This design was run with modified .lib files in place of the original ASAP7 PDK's. Gate delays, capacitances and power were changed (see the excerpt below), so these are not the results of the original ASAP7. The PDK's .lef, .gds and wire RC files are unchanged.

### config.mk
export PLATFORM = asap7
export DESIGN_NAME = fetch_mem_arbiter
export DESIGN_NICKNAME = d
export VERILOG_FILES = /design/src/rtl/fetch_mem_arbiter.sv
export SDC_FILE = /design/constraint.sdc
export NUM_CORES = 1
export LEC_CHECK = 0
export BUFFER_PORTS_ARGS = -buffer_cell BUFx4_ASAP7_75t_R
export CORE_UTILIZATION = 52
export CORNER = TC
export DETAILED_ROUTE_END_ITERATION = 10
export PLACE_DENSITY = 0.84
export SETUP_SLACK_MARGIN = 40.0
export SKIP_CTS_REPAIR_TIMING = 1
export SLEW_MARGIN = 20
export SYNTH_ARGS = -nofsm -noshare
export SYNTH_HDL_FRONTEND = slang
export SYNTH_SLANG_ARGS = --single-unit
export TC_NLDM_LIB_FILES = /design/modified/asap7sc7p5t_AO_RVT_TT_nldm_211120.lib /design/modified/asap7sc7p5t_INVBUF_RVT_TT_nldm_220122.lib /design/modified/asap7sc7p5t_OA_RVT_TT_nldm_211120.lib /design/modified/asap7sc7p5t_SIMPLE_RVT_TT_nldm_211120.lib /design/modified/asap7sc7p5t_SEQ_RVT_TT_nldm_220123.lib
### constraint.sdc
# times in ps, capacitances in fF
create_clock -name clk -period 184 [get_ports clk]
set_input_delay 9.2 -clock clk [delete_from_list [all_inputs] [get_ports clk]]
set_output_delay 9.2 -clock clk [all_outputs]
set_load 5 [all_outputs]
### src/rtl/fetch_mem_arbiter.sv
// Arbiter sharing one single-port fixed-latency RAM between the fetch stage and the
// memory stage; produces per-requester valid pulses and stalls, and drops flushed fetches.
module fetch_mem_arbiter #(
    parameter int WORD_LEN = 32,
    parameter int MEM_LAT  = 2
) (
    input  logic                clk,
    input  logic                rstn,
    input  logic                if_req,
    input  logic [WORD_LEN-1:0] if_addr,
    output logic [WORD_LEN-1:0] if_rdata,
    output logic                if_valid,
    output logic                if_stall,
    input  logic                flush,
    input  logic                mem_rd_req,
    input  logic                mem_wr_req,
    input  logic [WORD_LEN-1:0] mem_addr,
    input  logic [WORD_LEN-1:0] mem_wdata,
    output logic [WORD_LEN-1:0] mem_rdata,
    output logic                mem_valid,
    output logic                mem_stall,
    output logic                ram_en,
    output logic                ram_we,
    output logic [WORD_LEN-1:0] ram_addr,
    output logic [WORD_LEN-1:0] ram_wdata,
    input  logic [WORD_LEN-1:0] ram_rdata
);

    typedef enum logic [1:0] {IDLE, ISSUE, WAIT, RESP} stateT;
    typedef enum logic [1:0] {OWN_NONE, OWN_IF, OWN_MEM} ownerT;

    localparam logic [3:0] CNT_LOAD = 4'(MEM_LAT - 1);

    stateT               state;
    stateT               stateNext;
    ownerT               owner;
    logic [3:0]          waitCnt;
    logic                ifOwed;
    logic                killed;
    logic [WORD_LEN-1:0] addrReg;
    logic [WORD_LEN-1:0] wdataReg;
    logic                weReg;
    logic [WORD_LEN-1:0] ifRdataReg;
    logic [WORD_LEN-1:0] memRdataReg;

    logic memReq;
    logic grantIf;
    logic grantMem;
    logic killNow;

    assign memReq   = mem_rd_req | mem_wr_req;
    // Memory stage normally wins; a fetch that already lost once gets the next slot.
    assign grantIf  = if_req & (~memReq | ifOwed);
    assign grantMem = memReq & ~grantIf;
    // A flush in the current cycle must already suppress capture and the valid pulse.
    assign killNow  = killed | (flush & (owner == OWN_IF) & (state != IDLE));

    always_comb begin
        stateNext = state;
        case (state)
            IDLE:    if (if_req | memReq) stateNext = ISSUE;
            ISSUE:   stateNext = WAIT;
            WAIT:    if (waitCnt == 4'd0) stateNext = RESP;
            RESP:    stateNext = IDLE;
            default: stateNext = IDLE;
        endcase
    end

    always_ff @(posedge clk or negedge rstn) begin
        if (!rstn) begin
            state       <= IDLE;
            owner       <= OWN_NONE;
            waitCnt     <= 4'd0;
            ifOwed      <= 1'b0;
            killed      <= 1'b0;
            addrReg     <= '0;
            wdataReg    <= '0;
            weReg       <= 1'b0;
            ifRdataReg  <= '0;
            memRdataReg <= '0;
        end else begin
            state <= stateNext;
            case (state)
                IDLE: begin
                    if (grantIf) begin
                        owner   <= OWN_IF;
                        addrReg <= if_addr;
                        weReg   <= 1'b0;
                        ifOwed  <= 1'b0;
                    end else if (grantMem) begin
                        owner    <= OWN_MEM;
                        addrReg  <= mem_addr;
                        wdataReg <= mem_wdata;
                        weReg    <= mem_wr_req;
                        ifOwed   <= if_req;
                    end
                end
                ISSUE: waitCnt <= CNT_LOAD;
                WAIT: begin
                    if (waitCnt == 4'd0) begin
                        if (owner == OWN_IF && !killNow) ifRdataReg <= ram_rdata;
                        if (owner == OWN_MEM && !weReg)  memRdataReg <= ram_rdata;
                    end else begin
                        waitCnt <= waitCnt - 4'd1;
                    end
                end
                RESP: owner <= OWN_NONE;
                default: owner <= OWN_NONE;
            endcase

            if (state == RESP) killed <= 1'b0;
            else if (killNow)  killed <= 1'b1;
        end
    end

    assign ram_en    = (state == ISSUE);
    assign ram_we    = weReg;
    assign ram_addr  = addrReg;
    assign ram_wdata = wdataReg;

    assign if_rdata  = ifRdataReg;
    assign mem_rdata = memRdataReg;
    assign if_valid  = (state == RESP) & (owner == OWN_IF) & ~killNow;
    assign mem_valid = (state == RESP) & (owner == OWN_MEM);
    assign if_stall  = if_req & ~if_valid;
    assign mem_stall = memReq & ~mem_valid;

endmodule

### asap7_excerpts/config.mk
# Some lines of asap7/config.mk
# A value set with ?= is a default, which the design's own settings replace.
export DONT_USE_CELLS          = *x1p*_ASAP7* *xp*_ASAP7*
export DONT_USE_CELLS          += SDF* ICG*
export MIN_ROUTING_LAYER       ?= M2
export MIN_CLK_ROUTING_LAYER   ?= M4
export MAX_ROUTING_LAYER       ?= M7
### asap7_excerpts/tech.lef
# Some lines of asap7/lef/asap7_tech_1x_201209.lef
LAYER M2
  TYPE ROUTING ;
  DIRECTION HORIZONTAL ;
  WIDTH 0.018 ;
  PITCH 0.045 0.036 ;
END M2
LAYER M3
  TYPE ROUTING ;
  DIRECTION VERTICAL ;
  PITCH 0.036 ;
  WIDTH 0.018 ;
END M3
LAYER M4
  TYPE ROUTING ;
  DIRECTION HORIZONTAL ;
  PITCH 0.048 ;
  WIDTH 0.024 ;
END M4
LAYER M5
  TYPE ROUTING ;
  DIRECTION VERTICAL ;
  PITCH 0.048 ;
  WIDTH 0.024 ;
END M5
LAYER M6
  TYPE ROUTING ;
  DIRECTION HORIZONTAL ;
  PITCH 0.064 ;
  WIDTH 0.032 ;
END M6
LAYER M7
  TYPE ROUTING ;
  DIRECTION VERTICAL ;
  PITCH 0.064 ;
  WIDTH 0.032 ;
  TYPE ROUTING ;
  DIRECTION VERTICAL ;
END M7
# Some lines of asap7/lef/asap7sc7p5t_28_R_1x_220121a.lef
SITE asap7sc7p5t
  CLASS CORE ;
  SIZE 0.054 BY 0.270 ;
END asap7sc7p5t
### asap7_excerpts/setRC.tcl
# Some lines of asap7/setRC.tcl
# kohm/um and fF/um, for estimates until the routed wires are extracted.
set_layer_rc -layer M2 -resistance 4.62311E-02 -capacitance 1.84542E-01
set_layer_rc -layer M3 -resistance 3.63251E-02 -capacitance 1.53955E-01
set_layer_rc -layer M4 -resistance 2.03083E-02 -capacitance 1.89434E-01
set_layer_rc -layer M5 -resistance 1.93005E-02 -capacitance 1.71593E-01
set_layer_rc -layer M6 -resistance 1.18619E-02 -capacitance 1.76146E-01
set_layer_rc -layer M7 -resistance 1.25311E-02 -capacitance 1.47030E-01
set_wire_rc -signal -resistance 3.23151E-02 -capacitance 1.73323E-01
set_wire_rc -clock -resistance 5.13971E-02 -capacitance 1.44549E-01
### asap7_excerpts/modified/cells.lib
/* modified .lib: these are not the original PDK's values */
/* An excerpt, not the whole library; the values are the modified ones that the flow read. It holds,
   for a selection of cell families, the type with the most total area after synthesis (run 1). It
   also covers part of the worst setup path after layout (run 1). Delay tables are given for some
   arcs of that path, cut to the rows and columns near its slews and loads. Where several tables fit
   an arc's edges, the slowest sets its delay; tables that set no delay on this path are left out.
   Further tables are examples, with their first few index points only. Units and nominal
   conditions, the same in each file, are given once. Other cells, attributes and tables are
   omitted. */
/* /design/modified/asap7sc7p5t_AO_RVT_TT_nldm_211120.lib (modified) */
library (asap7sc7p5t_AO_RVT_TT_nldm_211120) {
  delay_model : table_lookup;
  capacitive_load_unit (1,ff);
  leakage_power_unit : "1pW";
  time_unit : "1ps";
  voltage_unit : "1V";
  input_threshold_pct_fall : 50;
  input_threshold_pct_rise : 50;
  nom_voltage : 0.7;
  output_threshold_pct_fall : 50;
  output_threshold_pct_rise : 50;
  slew_lower_threshold_pct_fall : 10;
  slew_lower_threshold_pct_rise : 10;
  slew_upper_threshold_pct_fall : 90;
  slew_upper_threshold_pct_rise : 90;
  lu_table_template (delay_template_7x7_x1) {
    variable_1 : input_net_transition;
    variable_2 : total_output_net_capacitance;
  }
  power_lut_template (power_template_7x7_x1) {
    variable_1 : input_transition_time;
    variable_2 : total_output_net_capacitance;
  }
  cell (AO21x1_ASAP7_75t_R) {
    area : 0.08748;
    leakage_power () {
      value : 99.4931;
    }
    pin (Y) {
      direction : output;
      function : "(A1 * A2) + (B)";
      timing () {
        related_pin : "A2";
        timing_sense : positive_unate;
        timing_type : combinational;
        cell_rise (delay_template_7x7_x1) {
          index_1 ("5, 10, 20");
          index_2 ("0.72, 1.44, 2.88");
          values ( \
            "12.2668, 14.6767, 19.0587", \
            "13.3803, 15.7854, 20.1702", \
            "15.4929, 17.8892, 22.2929" \
          );
        }
      }
      internal_power () {
        related_pin : "B";
        when : "(!A1 * !A2)";
        rise_power (power_template_7x7_x1) {
          index_1 ("5, 10");
          index_2 ("0.72, 1.44, 2.88");
          values ( \
            "0.0808576, 0.0841008, 0.086756", \
            "0.0775296, 0.0805896, 0.0833424" \
          );
        }
      }
    }
    pin (A1) {
      direction : input;
      capacitance : 0.417019;
    }
    pin (A2) {
      direction : input;
      capacitance : 0.427515;
    }
    pin (B) {
      direction : input;
      capacitance : 0.428053;
    }
  }
}
/* /design/modified/asap7sc7p5t_INVBUF_RVT_TT_nldm_220122.lib (modified) */
library (asap7sc7p5t_INVBUF_RVT_TT_nldm_211120) {
  lu_table_template (delay_template_7x7_x1) {
    variable_1 : input_net_transition;
    variable_2 : total_output_net_capacitance;
  }
  power_lut_template (power_template_7x7_x1) {
    variable_1 : input_transition_time;
    variable_2 : total_output_net_capacitance;
  }
  cell (BUFx2_ASAP7_75t_R) {
    area : 0.0729;
    leakage_power () {
      value : 83.2199;
    }
    pin (Y) {
      direction : output;
      function : "A";
      internal_power () {
        related_pin : "A";
        rise_power (power_template_7x7_x1) {
          index_1 ("5, 10, 20");
          index_2 ("1.44, 2.88, 5.76");
          values ( \
            "0.121655, 0.127473, 0.132726", \
            "0.119104, 0.124438, 0.130388", \
            "0.113793, 0.117198, 0.121018" \
          );
        }
      }
    }
    pin (A) {
      direction : input;
      capacitance : 0.523593;
    }
  }
  cell (BUFx6f_ASAP7_75t_R) {
    area : 0.1458;
    pin (Y) {
      direction : output;
      function : "A";
      timing () {
        related_pin : "A";
        timing_sense : positive_unate;
        timing_type : combinational;
        cell_rise (delay_template_7x7_x1) {
          index_1 ("20, 40");
          index_2 ("2.88, 5.76, 11.52");
          values ( \
            "10.849, 12.1727, 14.5052", \
            "13.5907, 14.9549, 17.313" \
          );
        }
      }
    }
    pin (A) {
      direction : input;
      capacitance : 1.17881;
    }
  }
  cell (INVx1_ASAP7_75t_R) {
    area : 0.04374;
    leakage_power () {
      value : 33.7648;
    }
    pin (Y) {
      direction : output;
      function : "!A";
      timing () {
        related_pin : "A";
        timing_sense : negative_unate;
        timing_type : combinational;
        cell_rise (delay_template_7x7_x1) {
          index_1 ("5, 10");
          index_2 ("0.72, 1.44, 2.88");
          values ( \
            "5.38758, 7.67618, 12.1489", \
            "6.7855, 9.0604, 13.5041" \
          );
        }
      }
    }
    pin (A) {
      direction : input;
      capacitance : 0.464946;
    }
  }
}
/* /design/modified/asap7sc7p5t_OA_RVT_TT_nldm_211120.lib (modified) */
library (asap7sc7p5t_OA_RVT_TT_nldm_211120) {
  lu_table_template (delay_template_7x7_x1) {
    variable_1 : input_net_transition;
    variable_2 : total_output_net_capacitance;
  }
  cell (OA21x2_ASAP7_75t_R) {
    area : 0.10206;
    pin (Y) {
      direction : output;
      function : "(A1 * B) + (A2 * B)";
      timing () {
        related_pin : "B";
        timing_sense : positive_unate;
        timing_type : combinational;
        when : "(A1 * !A2)";
        cell_fall (delay_template_7x7_x1) {
          index_1 ("5, 10");
          index_2 ("1.44, 2.88, 5.76");
          values ( \
            "13.6962, 16.1162, 20.2908", \
            "15.1552, 17.573, 21.7466" \
          );
        }
      }
    }
    pin (A1) {
      direction : input;
      capacitance : 0.587965;
    }
    pin (A2) {
      direction : input;
      capacitance : 0.619984;
    }
    pin (B) {
      direction : input;
      capacitance : 0.607013;
    }
  }
  cell (OAI21x1_ASAP7_75t_R) {
    area : 0.11664;
    leakage_power () {
      value : 70.0425;
    }
    pin (Y) {
      direction : output;
      function : "(!A1 * !A2) + (!B)";
    }
    pin (A1) {
      direction : input;
      capacitance : 1.17914;
    }
    pin (A2) {
      direction : input;
      capacitance : 1.00965;
    }
    pin (B) {
      direction : input;
      capacitance : 1.32573;
    }
  }
}
/* /design/modified/asap7sc7p5t_SIMPLE_RVT_TT_nldm_211120.lib (modified) */
library (asap7sc7p5t_SIMPLE_RVT_TT_nldm_211120) {
  lu_table_template (delay_template_7x7_x1) {
    variable_1 : input_net_transition;
    variable_2 : total_output_net_capacitance;
  }
  cell (AND2x4_ASAP7_75t_R) {
    area : 0.1458;
    pin (Y) {
      direction : output;
      function : "(A * B)";
      timing () {
        related_pin : "B";
        timing_sense : positive_unate;
        timing_type : combinational;
        cell_fall (delay_template_7x7_x1) {
          index_1 ("10, 20, 40, 80");
          index_2 ("2.88, 5.76");
          values ( \
            "12.5705, 14.5017", \
            "14.8587, 16.7858", \
            "18.8437, 20.8107", \
            "24.3874, 26.5318" \
          );
        }
      }
    }
    pin (A) {
      direction : input;
      capacitance : 1.01259;
    }
    pin (B) {
      direction : input;
      capacitance : 0.976553;
    }
  }
  cell (AND4x1_ASAP7_75t_R) {
    area : 0.10206;
    leakage_power () {
      value : 70.0171;
    }
    pin (Y) {
      direction : output;
      function : "(A * B * C * D)";
    }
    pin (A) {
      direction : input;
      capacitance : 0.588674;
    }
    pin (B) {
      direction : input;
      capacitance : 0.546996;
    }
    pin (C) {
      direction : input;
      capacitance : 0.543811;
    }
    pin (D) {
      direction : input;
      capacitance : 0.562101;
    }
  }
  cell (MAJx2_ASAP7_75t_R) {
    area : 0.13122;
    leakage_power () {
      value : 84.5556;
    }
    pin (Y) {
      direction : output;
      function : "(A * B) + (A * C) + (B * C)";
      timing () {
        related_pin : "A";
        timing_sense : positive_unate;
        timing_type : combinational;
        cell_rise (delay_template_7x7_x1) {
          index_1 ("5, 10");
          index_2 ("1.44, 2.88");
          values ( \
            "14.8284, 17.4597", \
            "15.8378, 18.4638" \
          );
        }
      }
    }
    pin (A) {
      direction : input;
      capacitance : 0.585666;
    }
    pin (B) {
      direction : input;
      capacitance : 1.10516;
    }
    pin (C) {
      direction : input;
      capacitance : 0.93983;
    }
  }
  cell (NAND2x1_ASAP7_75t_R) {
    area : 0.08748;
    leakage_power () {
      value : 41.9683;
    }
    pin (Y) {
      direction : output;
      function : "(!A) + (!B)";
    }
    pin (A) {
      direction : input;
      capacitance : 0.940674;
    }
    pin (B) {
      direction : input;
      capacitance : 0.940814;
    }
  }
  cell (NAND2x2_ASAP7_75t_R) {
    area : 0.1458;
    pin (Y) {
      direction : output;
      function : "(!A) + (!B)";
      timing () {
        related_pin : "A";
        timing_sense : negative_unate;
        timing_type : combinational;
        cell_rise (delay_template_7x7_x1) {
          index_1 ("5, 10");
          index_2 ("2.88, 5.76, 11.52");
          values ( \
            "11.0756, 15.8194, 25.3714", \
            "12.4468, 17.3387, 26.8702" \
          );
        }
      }
    }
    pin (A) {
      direction : input;
      capacitance : 1.82595;
    }
    pin (B) {
      direction : input;
      capacitance : 1.93754;
    }
  }
  cell (NOR2x1_ASAP7_75t_R) {
    area : 0.08748;
    leakage_power () {
      value : 50.8789;
    }
    pin (Y) {
      direction : output;
      function : "(!A * !B)";
      timing () {
        related_pin : "A";
        timing_sense : negative_unate;
        timing_type : combinational;
        cell_rise (delay_template_7x7_x1) {
          index_1 ("5, 10, 20");
          index_2 ("0.72, 1.44, 2.88");
          values ( \
            "9.21118, 11.9957, 17.4812", \
            "10.7035, 13.51, 19.024", \
            "13.0728, 16.1957, 21.7393" \
          );
        }
      }
    }
    pin (A) {
      direction : input;
      capacitance : 1.00136;
    }
    pin (B) {
      direction : input;
      capacitance : 1.01718;
    }
  }
  cell (OR3x1_ASAP7_75t_R) {
    area : 0.08748;
    leakage_power () {
      value : 58.284;
    }
    pin (Y) {
      direction : output;
      function : "(A) + (B) + (C)";
      timing () {
        related_pin : "A";
        timing_sense : positive_unate;
        timing_type : combinational;
        cell_rise (delay_template_7x7_x1) {
          index_1 ("5, 10, 20");
          index_2 ("0.72, 1.44, 2.88");
          values ( \
            "7.45063, 9.1644, 12.4212", \
            "8.38902, 10.0995, 13.3615", \
            "9.99902, 11.7137, 14.9792" \
          );
        }
      }
    }
    pin (A) {
      direction : input;
      capacitance : 0.461377;
    }
    pin (B) {
      direction : input;
      capacitance : 0.431388;
    }
    pin (C) {
      direction : input;
      capacitance : 0.431611;
    }
  }
  cell (TIEHIx1_ASAP7_75t_R) {
    area : 0.04374;
    leakage_power () {
      value : 0.666393;
    }
    pin (H) {
      direction : output;
      function : "1";
    }
  }
  cell (XOR2x2_ASAP7_75t_R) {
    area : 0.16038;
    leakage_power () {
      value : 105.29;
    }
    pin (Y) {
      direction : output;
      function : "(A * !B) + (!A * B)";
      timing () {
        related_pin : "A";
        timing_sense : positive_unate;
        timing_type : combinational;
        when : "!B";
        cell_rise (delay_template_7x7_x1) {
          index_1 ("5, 10");
          index_2 ("1.44, 2.88");
          values ( \
            "12.9905, 15.1936", \
            "13.6708, 15.8724" \
          );
        }
      }
    }
    pin (A) {
      direction : input;
      capacitance : 0.966879;
    }
    pin (B) {
      direction : input;
      capacitance : 1.02063;
    }
  }
}
/* /design/modified/asap7sc7p5t_SEQ_RVT_TT_nldm_220123.lib (modified) */
library (asap7sc7p5t_SEQ_RVT_TT_nldm_220123) {
  lu_table_template (delay_template_7x7) {
    variable_1 : input_net_transition;
    variable_2 : total_output_net_capacitance;
  }
  power_lut_template (passive_power_template_7x1) {
    variable_1 : input_transition_time;
  }
  cell (DFFASRHQNx1_ASAP7_75t_R) {
    area : 0.37908;
    leakage_power () {
      value : 118.308;
    }
    pin (QN) {
      direction : output;
      function : "IQN";
      timing () {
        related_pin : "CLK";
        timing_sense : non_unate;
        timing_type : rising_edge;
        cell_fall (delay_template_7x7) {
          index_1 ("5, 10, 20");
          index_2 ("1.44, 2.88, 5.76");
          values ( \
            "38.3678, 44.3626, 53.2259", \
            "39.5062, 45.504, 54.3672", \
            "41.7232, 47.7221, 56.5869" \
          );
        }
      }
    }
    pin (CLK) {
      direction : input;
      capacitance : 0.402722;
      internal_power () {
        when : "(!D * !RESETN * !SETN * !QN)";
        rise_power (passive_power_template_7x1) {
          index_1 ("5, 10, 20");
          values ( \
            "0.19492, 0.192799, 0.189236" \
          );
        }
      }
    }
    pin (D) {
      direction : input;
      capacitance : 0.488661;
    }
    pin (RESETN) {
      direction : input;
      capacitance : 0.643617;
    }
    pin (SETN) {
      direction : input;
      capacitance : 0.939122;
    }
    ff (IQN,IQNN) {
      clear : "!SETN";
      clocked_on : "CLK";
      next_state : "!D";
      preset : "!RESETN";
    }
  }
}
The following results are with the modified .lib, not the original.
# Cells and area after synthesis (run 1), for the excerpt's cell types
# synth_cells_by_type
cell_type	n	area_um2
DFFASRHQNx1	139	52.692
BUFx2	142	10.352
AO21x1	101	8.835
INVx1	141	6.167
AND4x1	35	3.572
NOR2x1	38	3.324
BUFx6f	8	1.166
NAND2x1	4	0.350
OR3x1	4	0.350
AND2x4	2	0.292
OAI21x1	2	0.233
OA21x2	2	0.204
XOR2x2	1	0.160
MAJx2	1	0.131
TIEHIx1	1	0.044
types not in the excerpt (13)	142	15.659
total	763	103.533

# Slew, load and delay along the final worst setup path (run 1)
# Loads are pin plus wire capacitance. Wire resistance can move a delay away from a plain table lookup.
# layout_launch
path_type	register -> register
launch_clk_at_ps	42.7
# layout_arcs
cell_type	pins	edge_in_out	input_wire_delay_ps	input_transition_ps	load_cap_fF	cell_delay_ps
DFFASRHQNx1	CLK->QN	rise->fall	0.0	7.5	5.16	51.8
AND2x4	B->Y	fall->fall	0.3	36.4	1.73	17.3
BUFx3	A->Y	fall->fall	0.1	5.4	4.77	11.3
OA21x2	B->Y	fall->fall	1.0	9.9	4.03	19.1
BUFx3	A->Y	fall->fall	0.3	17.0	2.24	12.0
NAND2x2	A->Y	fall->rise	0.4	5.8	7.62	18.8
BUFx6f	A->Y	rise->rise	0.8	34.8	4.88	13.6
AO21x1	A2->Y	rise->rise	0.5	7.1	1.20	14.3
# layout_path_end
arrival_time_ps	204.4
required_ps	212.9
path_slack_ps	8.6

The following results are with the modified .lib, not the original.
==> results of run 1 <==
per-layer routing:
layer / GRT usage [%] / vias up / share of wire, %
M1: - / 3342 / -
M2: 23.9 / 4949 / 27
M3: 17.5 / 1127 / 50
M4: 6.94 / 168 / 18
M5: 4.53 / 0 / 4.6
M6: 0 / 0 / 0
M7: 0 / - / 0
logic make-up after synthesis:
logic type               Yosys count
AO/OA/AOI/OAI                    173
flip-flops                       139
adder cells (fa/ha/maj)            1
other                              1
AND/OR/NAND/NOR                  129
buffers and inverters            319
XOR/XNOR                           1
sequential cells by signal, indices dropped and copies added, names as in the netlist:
register	cells
ifOwed	1
if_rdata	32
killed	1
mem_rdata	32
owner	2
ram_addr	32
ram_wdata	32
ram_we	1
state	2
waitCnt	4
where the power goes:
part           switching, mW  internal, mW  total, mW
sequential             0.219          1.03       1.25
clock                  0.328         0.338      0.666
combinational           1.81          1.29       3.10
cells in the mapped netlist, types with 2 or more instances:
cell | count | area, um2
AO221x1 | 32 | 4.67
AOI21x1 | 33 | 3.85
OR2x2 | 3 | 0.262
AND2x4 | 2 | 0.292
BUFx3 | 25 | 2.19
DFFASRHQNx1 | 139 | 52.7
OA21x2 | 2 | 0.204
BUFx6f | 8 | 1.17
OAI21x1 | 2 | 0.233
AND3x1 | 39 | 3.41
BUFx4f | 3 | 0.350
INVx1 | 141 | 6.17
NAND2x1 | 4 | 0.350
OR3x1 | 4 | 0.350
BUFx2 | 142 | 10.4
AO21x1 | 101 | 8.84
NOR2x1 | 38 | 3.32
AND4x1 | 35 | 3.57
layout make-up:
class | count | area [um2] | area share, %
timing repair buffer | 584 | 55.7 | 34.5
inverter | 141 | 6.21 | 3.85
multi-input combinational | 310 | 33.0 | 20.4
clock inverter | 9 | 0.642 | 0.397
sequential | 139 | 52.7 | 32.6
tie | 139 | 6.08 | 3.76
clock buffer | 21 | 4.16 | 2.57
tap | 102 | 2.97 | 1.84
worst max-delay path: stages (launching register included):
cell         delay, ps
DFFASRHQNx1         52
AND2x4              17
BUFx3               11
OA21x2              19
BUFx3               12
NAND2x2             19
BUFx6f              14
AO21x1              14
per-stage QoR:
| stage | setup slack [ps] | hold slack [ps] | instances |
|---|---|---|---|
| floorplan | 25.6 | -4.77 | 901 |
| global placement | 24.8 | 27.3 | 1113 |
| detailed placement | 22.8 | 25.2 | 1113 |
| CTS | -13.2 | -19.9 | 1143 |
| global route | 3.65 | -13.8 | 1445 |
| finish | 8.56 | -11.8 | 1445 |
final timing paths:
check | to | from | slack [ps] | depth (start not counted)
min in group asynchronous | ram_addr[23] | rstn | -4 | 3
worst max-delay path | ram_wdata[28] | state[0] | 9 | 7
worst min-delay path | ram_addr[30] | mem_addr[30] | -12 | 2
worst min register to register | killed | killed | 38 | 1
worst max register to register | ram_wdata[28] | state[0] | 9 | 7
max in group asynchronous | mem_rdata[28] | rstn | 118 | 4
==> results.json, run 1 <==
{
  "synth_compound_area_share_pct": 17.5,
  "fin_util_pct": 83.5,
  "first_pass_iters": 4,
  "antennaDiodeCount": 0,
  "grt_pass1_wl_mm": 3.52,
  "fin_crit_ps": 175,
  "start_util_pct": 53.6,
  "setup_viol": 0,
  "maxCapViolCount": 0,
  "power_mw": 5.02,
  "cts_buffer_depth": 2,
  "gr-total-overflow": 0,
  "grt_usage_pct": 10.5,
  "synth-simple-area-share_pct": 11.7,
  "nets": 1466,
  "p_leak_nw": 81.2,
  "avgSynthCellArea_um2": 0.136,
  "synthArstFlopShare_pct": 100,
  "whs_ps": -11.8,
  "synth_warnings": 1,
  "ys_ff_latch": 139,
  "start_kind": "register",
  "cts_max_level": 4,
  "avgViaCountPerCell": 6.63,
  "slew_violations": 0,
  "synth_cell_types": 28,
  "synth_comb_area_leader": "buffers and inverters",
  "synthAdderAreaFrac_pct": 0.127,
  "ir_drop_uv": 9360,
  "rsz0062_at_grt": "true",
  "worstPathMaxFanout": 7,
  "min_period_over_period_pct": 95.3,
  "violations": "hold timing",
  "cts_sinks": 139,
  "synth_seq_area_share_pct": 50.9,
  "finClkSkew_ps": 3.22,
  "first_global_vias": 6905,
  "hold_viol_final": 15,
  "final_area_um2": 161,
  "drt-m2-wl_um": 912,
  "die_w_um": 16.1,
  "grt_max_degree": 77,
  "fmax_mhz": 5700,
  "hpwl_mm": 1.70,
  "wl_m3_mm": 1.66,
  "dieArea_um2": 260,
  "crit_type": "reg2reg",
  "io_pins": 268,
  "cts_tree": "built",
  "layout_commonest_cell": "BUFx4",
  "routed_wl_mm": 3.33,
  "drc": 0,
  "final_cell_mix": "265 x BUFx4, 243 x BUFx2, 142 x INVx1",
  "crit_arrival_ps": 204,
  "tightest_slew_ps": 123,
  "ant_nets": 0,
  "post_drt_wl_per_cell_um": 2.30,
  "portBuffers": 267,
  "gp_congestion": 0.584,
  "critPathRequiredTime_ps": 213,
  "tns_ps": 0,
  "postPlaceCellArea_um2": 128,
  "die-height_um": 16.1,
  "syn_inst": 763,
  "nFillCells": 681,
  "area_growth_pct": 56.0,
  "drt_iter0_markers": 302,
  "insertion_delay_ps": 43,
  "fp.coreArea_um2": 193,
  "slew-limit-headroom_pct": 61.7,
  "num_vias": 9586,
  "synth-xor-area-share_pct": 0.155,
  "ys.flop_type": "DFFASRHQNx1",
  "clock-root-buffer": "BUFx4",
  "dr_wl_m4_um": 602,
  "netlist_area_um2": 104,
  "outcome": "finished with violations",
  "cts-buffers-inserted": 17,
  "path_clk_slew_ps": 8,
  "row_count": 51,
  "endpoint_kind": "register",
  "power.density_nw_per_um2": 31100,
  "drive_gt1_share_pct": 48.5,
  "worst_hold_path_type": "in2reg"
}
Note: power is estimated with default switching activity, not from simulation.
==> inputs of run 2 (changes only) <==
PLACE_DENSITY = 0.9   (was 0.84)
The following results are with the modified .lib, not the original.
==> run 2 against run 1 <==
Against the previous run:
- the flow still finishes with violations (hold timing)
- wire length up 7.3%
- clock power up 20%
- maximum frequency up 0.12%
- sequential share of layout area down 0.49 points
- combinational power up 3%
- cell count down 0.14%
- first-iteration DRC count up 6.6%
- critical path depth down 1
- core utilization up 1.3 points
- count of clock-buffer cells in the layout unchanged
- critical path type is now reg2out
- largest power group unchanged
==> results.json, run 2 (synthesized netlist as in run 1, its figures left out) <==
{
  "area_growth_pct": 58.4,
  "numPlacedInstances": 1111,
  "crit_chain": "BUFx3 > BUFx6f > NOR2x2 > AND3x4 > NOR2x2 > BUFx6f",
  "gr-total-overflow": 0,
  "fin_crit_ps": 175,
  "die_w_um": 16.1,
  "ff2ff_setup_slack_ps": 10,
  "setup_ws_ps": 8.77,
  "row_count": 51,
  "final_cell_mix": "265 x BUFx4, 241 x BUFx2, 139 x INVx1, 139 x DFFASRHQNx1, 139 x TIEHIx1",
  "drt_iter0_markers": 322,
  "critical_path_depth": 6,
  "reg2reg_to": "ram_addr[12]",
  "seqPwrFrac_pct": 24.3,
  "rsz0062_at_grt": "true",
  "crit_arrival_ps": 166,
  "gp_congestion": 0.577,
  "hpwl_mm": 1.78,
  "grt_pass1_wl_mm": 3.60,
  "final_area_um2": 164,
  "postPlaceCellArea_um2": 128,
  "startpoint": "state[0]",
  "worstPathMaxFanout": 4,
  "cts_buffer_depth": 2,
  "crit_family": "flip-flops",
  "drive_gt1_share_pct": 49.7,
  "dieArea_um2": 260,
  "p_sw_share_pct": 47.5,
  "clock-root-buffer": "BUFx4",
  "min_from": "mem_addr[29]",
  "place_ws_ps": 15.5,
  "finClkSkew_ps": 3.45,
  "first_global_vias": 6924,
  "fp.coreArea_um2": 193,
  "endpoint": "if_stall",
  "drc": 0,
  "min_period_over_period_pct": 95.2,
  "portBuffers": 267,
  "cts_max_level": 4,
  "slew_violations": 0,
  "layout_commonest_cell": "BUFx4",
  "p_sw_mw": 2.50,
  "ir_drop_uv": 11600,
  "setup_viol": 0,
  "grt_util_m4_pct": 6.82,
  "maxCapViolCount": 0,
  "cp.buffers_inverters": 3,
  "routed_wl_mm": 3.57,
  "final_cells": 1443,
  "die-height_um": 16.1,
  "insertion_delay_ps": 43,
  "path_clk_slew_ps": 9,
  "tightest_slew_ps": 99.2,
  "critPathMaxStageDelay_ps": 44,
  "io_pins": 268,
  "outcome": "finished with violations",
  "internal_power_mw": 2.76,
  "start_kind": "register",
  "use_m2_pct": 24.2,
  "ant_nets": 0,
  "p_leak_nw": 81.4,
  "endpoint_kind": "output port",
  "nets": 1462,
  "hold_viol_final": 16,
  "slew-limit-headroom_pct": 69.0,
  "worst_hold_path_type": "in2reg",
  "whs_ps": -12.0,
  "grt_usage_pct": 10.8,
  "post_drt_wl_per_cell_um": 2.47,
  "grt_use_m3_pct": 18.8,
  "slowest_stage": "DFFASRHQNx1",
  "timing.rr.start": "state[0]",
  "r2r_cells": 8,
  "grt_max_degree": 61,
  "antennaDiodeCount": 0,
  "fmax_mhz": 5710,
  "violations": "hold timing",
  "power.density_nw_per_um2": 32000,
  "pwr-share-clk_pct": 15.2,
  "top_usage_layer": "M2",
  "num_vias": 9838,
  "power_frac_comb_pct": 60.5,
  "first_pass_iters": 4,
  "crit_type": "reg2out",
  "avgViaCountPerCell": 6.82,
  "critPathRequiredTime_ps": 175,
  "start_util_pct": 53.6,
  "cts-buffers-inserted": 17,
  "cts_sinks": 139,
  "cts_tree": "built"
}
## run 2: layout make-up
cell class / count / area [um2]
clock buffers: 21 / 4.86
inverters: 141 / 6.21
multi-input cells: 312 / 34.2
repair buffers: 578 / 54.7
flip-flops and latches: 139 / 52.7
tie cells: 139 / 6.08
fillers: 598 / 29.4
well taps: 102 / 2.97
clock inverters: 11 / 2.20
## run 2: worst min-delay path by stage
| stage | endpoint | slack [ps] | depth (start not counted) |
|---|---|---|---|
| finish | ram_addr[29] | -12 | 2 |
| CTS | if_rdata[5] | -29 | 1 |
| detailed placement | if_rdata[5] | 15 | 1 |
| floorplan | ifOwed | -5 | 0 |
| global route | ram_addr[29] | -14 | 2 |
| global placement | if_rdata[7] | 16 | 1 |
## run 2: power by group through the flow
stage / logic [mW] / clock network (mW) / registers [mW]
2_1_floorplan: 2.24 / 0 / 1.20
3_3_place_gp: 2.45 / 0 / 1.23
3_5_place_dp: 2.48 / 0 / 1.23
4_1_cts: 2.48 / 0.791 / 1.23
5_1_grt: 3.26 / 0.826 / 1.29
6_report: 3.18 / 0.798 / 1.28
## run 2: worst register-to-register path, delay by kind of cell, from the launching register on
kind                   cells  stage delay (ps)
buffers and inverters      4               46
flip-flops                 1               43
AO/OA/AOI/OAI              2               55
AND/OR/NAND/NOR            2               25
## run 2: metal layers
layer  wire length [um]  vias up
M4                  617      183
M7                    0        -
M6                    0        0
M5                  179        0
M2                  963     5034
M1                    -     3339
M3                 1810     1282
## run 2: through the flow
stage	utilization [%]	TNS [ps]	power [mW]
after floorplan	-	0	3.44
after global placement	66.3	0	3.67
after detailed placement	66.3	0	3.71
after CTS	70.0	-45.3	4.51
after global routing	84.8	0	5.38
final	84.8	0	5.25
==> inputs of run 3 (changes only) <==
CORE_UTILIZATION = 53   (was 52)
CTS_BUF_LIST = BUFx8_ASAP7_75t_R   (was not set)
PLACE_DENSITY = 0.91   (was 0.9)
The following results are with the modified .lib, not the original.
==> run 3 against run 2 <==
Against the previous run:
- the flow still finishes with violations (hold timing)
- final area decreased by 7.5%
- wire length decreased by 17%
- combinational power is 6.6% lower
- sequential share of layout area up 2.6 points
- clock skew about the same
- count of clock-buffer cells in the layout is 4 lower
- clock power shrank 25%
- core utilization is 5.7 points lower
- flip-flop and latch count unchanged
==> results.json, run 3 (synthesized netlist as in run 1, its figures left out) <==
{
  "grt_max_degree": 78,
  "io_pins": 268,
  "clock-root-buffer": "BUFx8",
  "gp_congestion": 0.571,
  "grt_usage_pct": 11.1,
  "r2r_cells": 7,
  "portBuffers": 267,
  "critPathRequiredTime_ps": 204,
  "dieArea_um2": 255,
  "post_drt_wl_per_cell_um": 2.22,
  "hold_depth": 3,
  "fin_util_pct": 79.1,
  "drc": 0,
  "whs_ps": -0.314,
  "crit_arrival_ps": 183,
  "gr-total-overflow": 0,
  "antennaDiodeCount": 0,
  "power.density_nw_per_um2": 31700,
  "cts_max_level": 4,
  "slew-limit-headroom_pct": 57.8,
  "setup_viol": 0,
  "violations": "hold timing",
  "drt-m2-wl_um": 849,
  "first_global_vias": 7186,
  "insertion_delay_ps": 33,
  "drt_iter0_markers": 325,
  "drive_gt1_share_pct": 43.3,
  "path_clk_slew_ps": 11,
  "ir_drop_uv": 8720,
  "cts-buffers-inserted": 17,
  "cts_tree": "built",
  "final_cell_mix": "264 x BUFx4, 139 x INVx1, 139 x DFFASRHQNx1, 139 x TIEHIx1, 127 x BUFx2",
  "hold_viol_final": 1,
  "num_vias": 8844,
  "hpwl_mm": 1.79,
  "endpoint_kind": "register",
  "final_area_um2": 152,
  "fin_crit_ps": 163,
  "postPlaceCellArea_um2": 128,
  "area_growth_pct": 46.5,
  "row_count": 51,
  "dr_wl_m4_um": 516,
  "maxCapViolCount": 0,
  "first_pass_iters": 4,
  "layout_commonest_cell": "BUFx4",
  "cts_buffer_depth": 2,
  "die_w_um": 16.0,
  "die-height_um": 16.0,
  "fp.coreArea_um2": 192,
  "start_kind": "register",
  "cts_sinks": 139,
  "outcome": "finished with violations",
  "fmax_mhz": 6140,
  "min_period_over_period_pct": 88.5,
  "slew_violations": 0,
  "grt_pass1_wl_mm": 3.67,
  "tightest_slew_ps": 135,
  "start_util_pct": 54.0,
  "ant_nets": 0,
  "crit_type": "reg2reg",
  "routed_wl_mm": 2.96,
  "avgViaCountPerCell": 6.64,
  "rsz0062_at_grt": "true",
  "nets": 1351,
  "worstPathMaxFanout": 8,
  "p_leak_nw": 73.9,
  "worst_hold_path_type": "in2reg",
  "wl_m3_mm": 1.48,
  "finClkSkew_ps": 3.44
}
## run 3: path summary, 6_finish.rpt
check                                  start       endpoint  slack (ps)
worst max register to register      state[0]   ram_addr[31]          21
min in group asynchronous               rstn  mem_rdata[26]         0.3
worst min-delay path            mem_wdata[5]   ram_wdata[5]        -0.3
worst min register to register        killed         killed          37
worst max-delay path                state[0]   ram_addr[31]          21
max in group asynchronous               rstn  ram_wdata[17]         119
## run 3: area by class of cell
cell class | count | area (um2)
Sequential cell | 139 | 52.7
Timing Repair Buffer | 468 | 46.2
Fill cell | 690 | 40.1
Multi-Input combinational cell | 311 | 32.7
Inverter | 141 | 6.24
Tie cell | 139 | 6.08
Clock buffer | 17 | 2.97
Tap cell | 102 | 2.97
Clock inverter | 15 | 1.82
## run 3: per-stage QoR
| step | total power, mW | worst slack [ps] | instances | setup TNS, ps |
|---|---|---|---|---|
| after floorplan | 3.44 | 25.6 | 901 | 0 |
| after CTS | 4.32 | -5.75 | 1142 | -8.85 |
| after detailed placement | 3.72 | 9.95 | 1110 | 0 |
| final | 4.80 | 21.2 | 1332 | 0 |
| after global routing | 4.95 | 17.6 | 1332 | 0 |
| after global placement | 3.68 | 14.9 | 1110 | 0 |
## run 3: worst max-delay path: stages (launching register included)
cell and delay (ps):
DFFASRHQNx1 45, AND2x4 16, BUFx6f 9, OA21x2 22
BUFx6f 12, BUFx6f 8, AND2x4 14, AO221x1 22
## run 3: report_power, final
group / internal, mW / switching, mW / total (mW)
registers: 1.03 / 0.207 / 1.24
logic: 1.23 / 1.74 / 2.97
clock network: 0.254 / 0.346 / 0.600
## run 3: metal layers
layer / track usage [%] / share of wire (%) / up-vias
M7: 0 / 0 / -
M6: 0 / 0 / 0
M5: 3.69 / 4.0 / 0
M4: 8.29 / 17 / 151
M3: 20.1 / 50 / 993
M2: 23.1 / 29 / 4584
M1: - / - / 3116
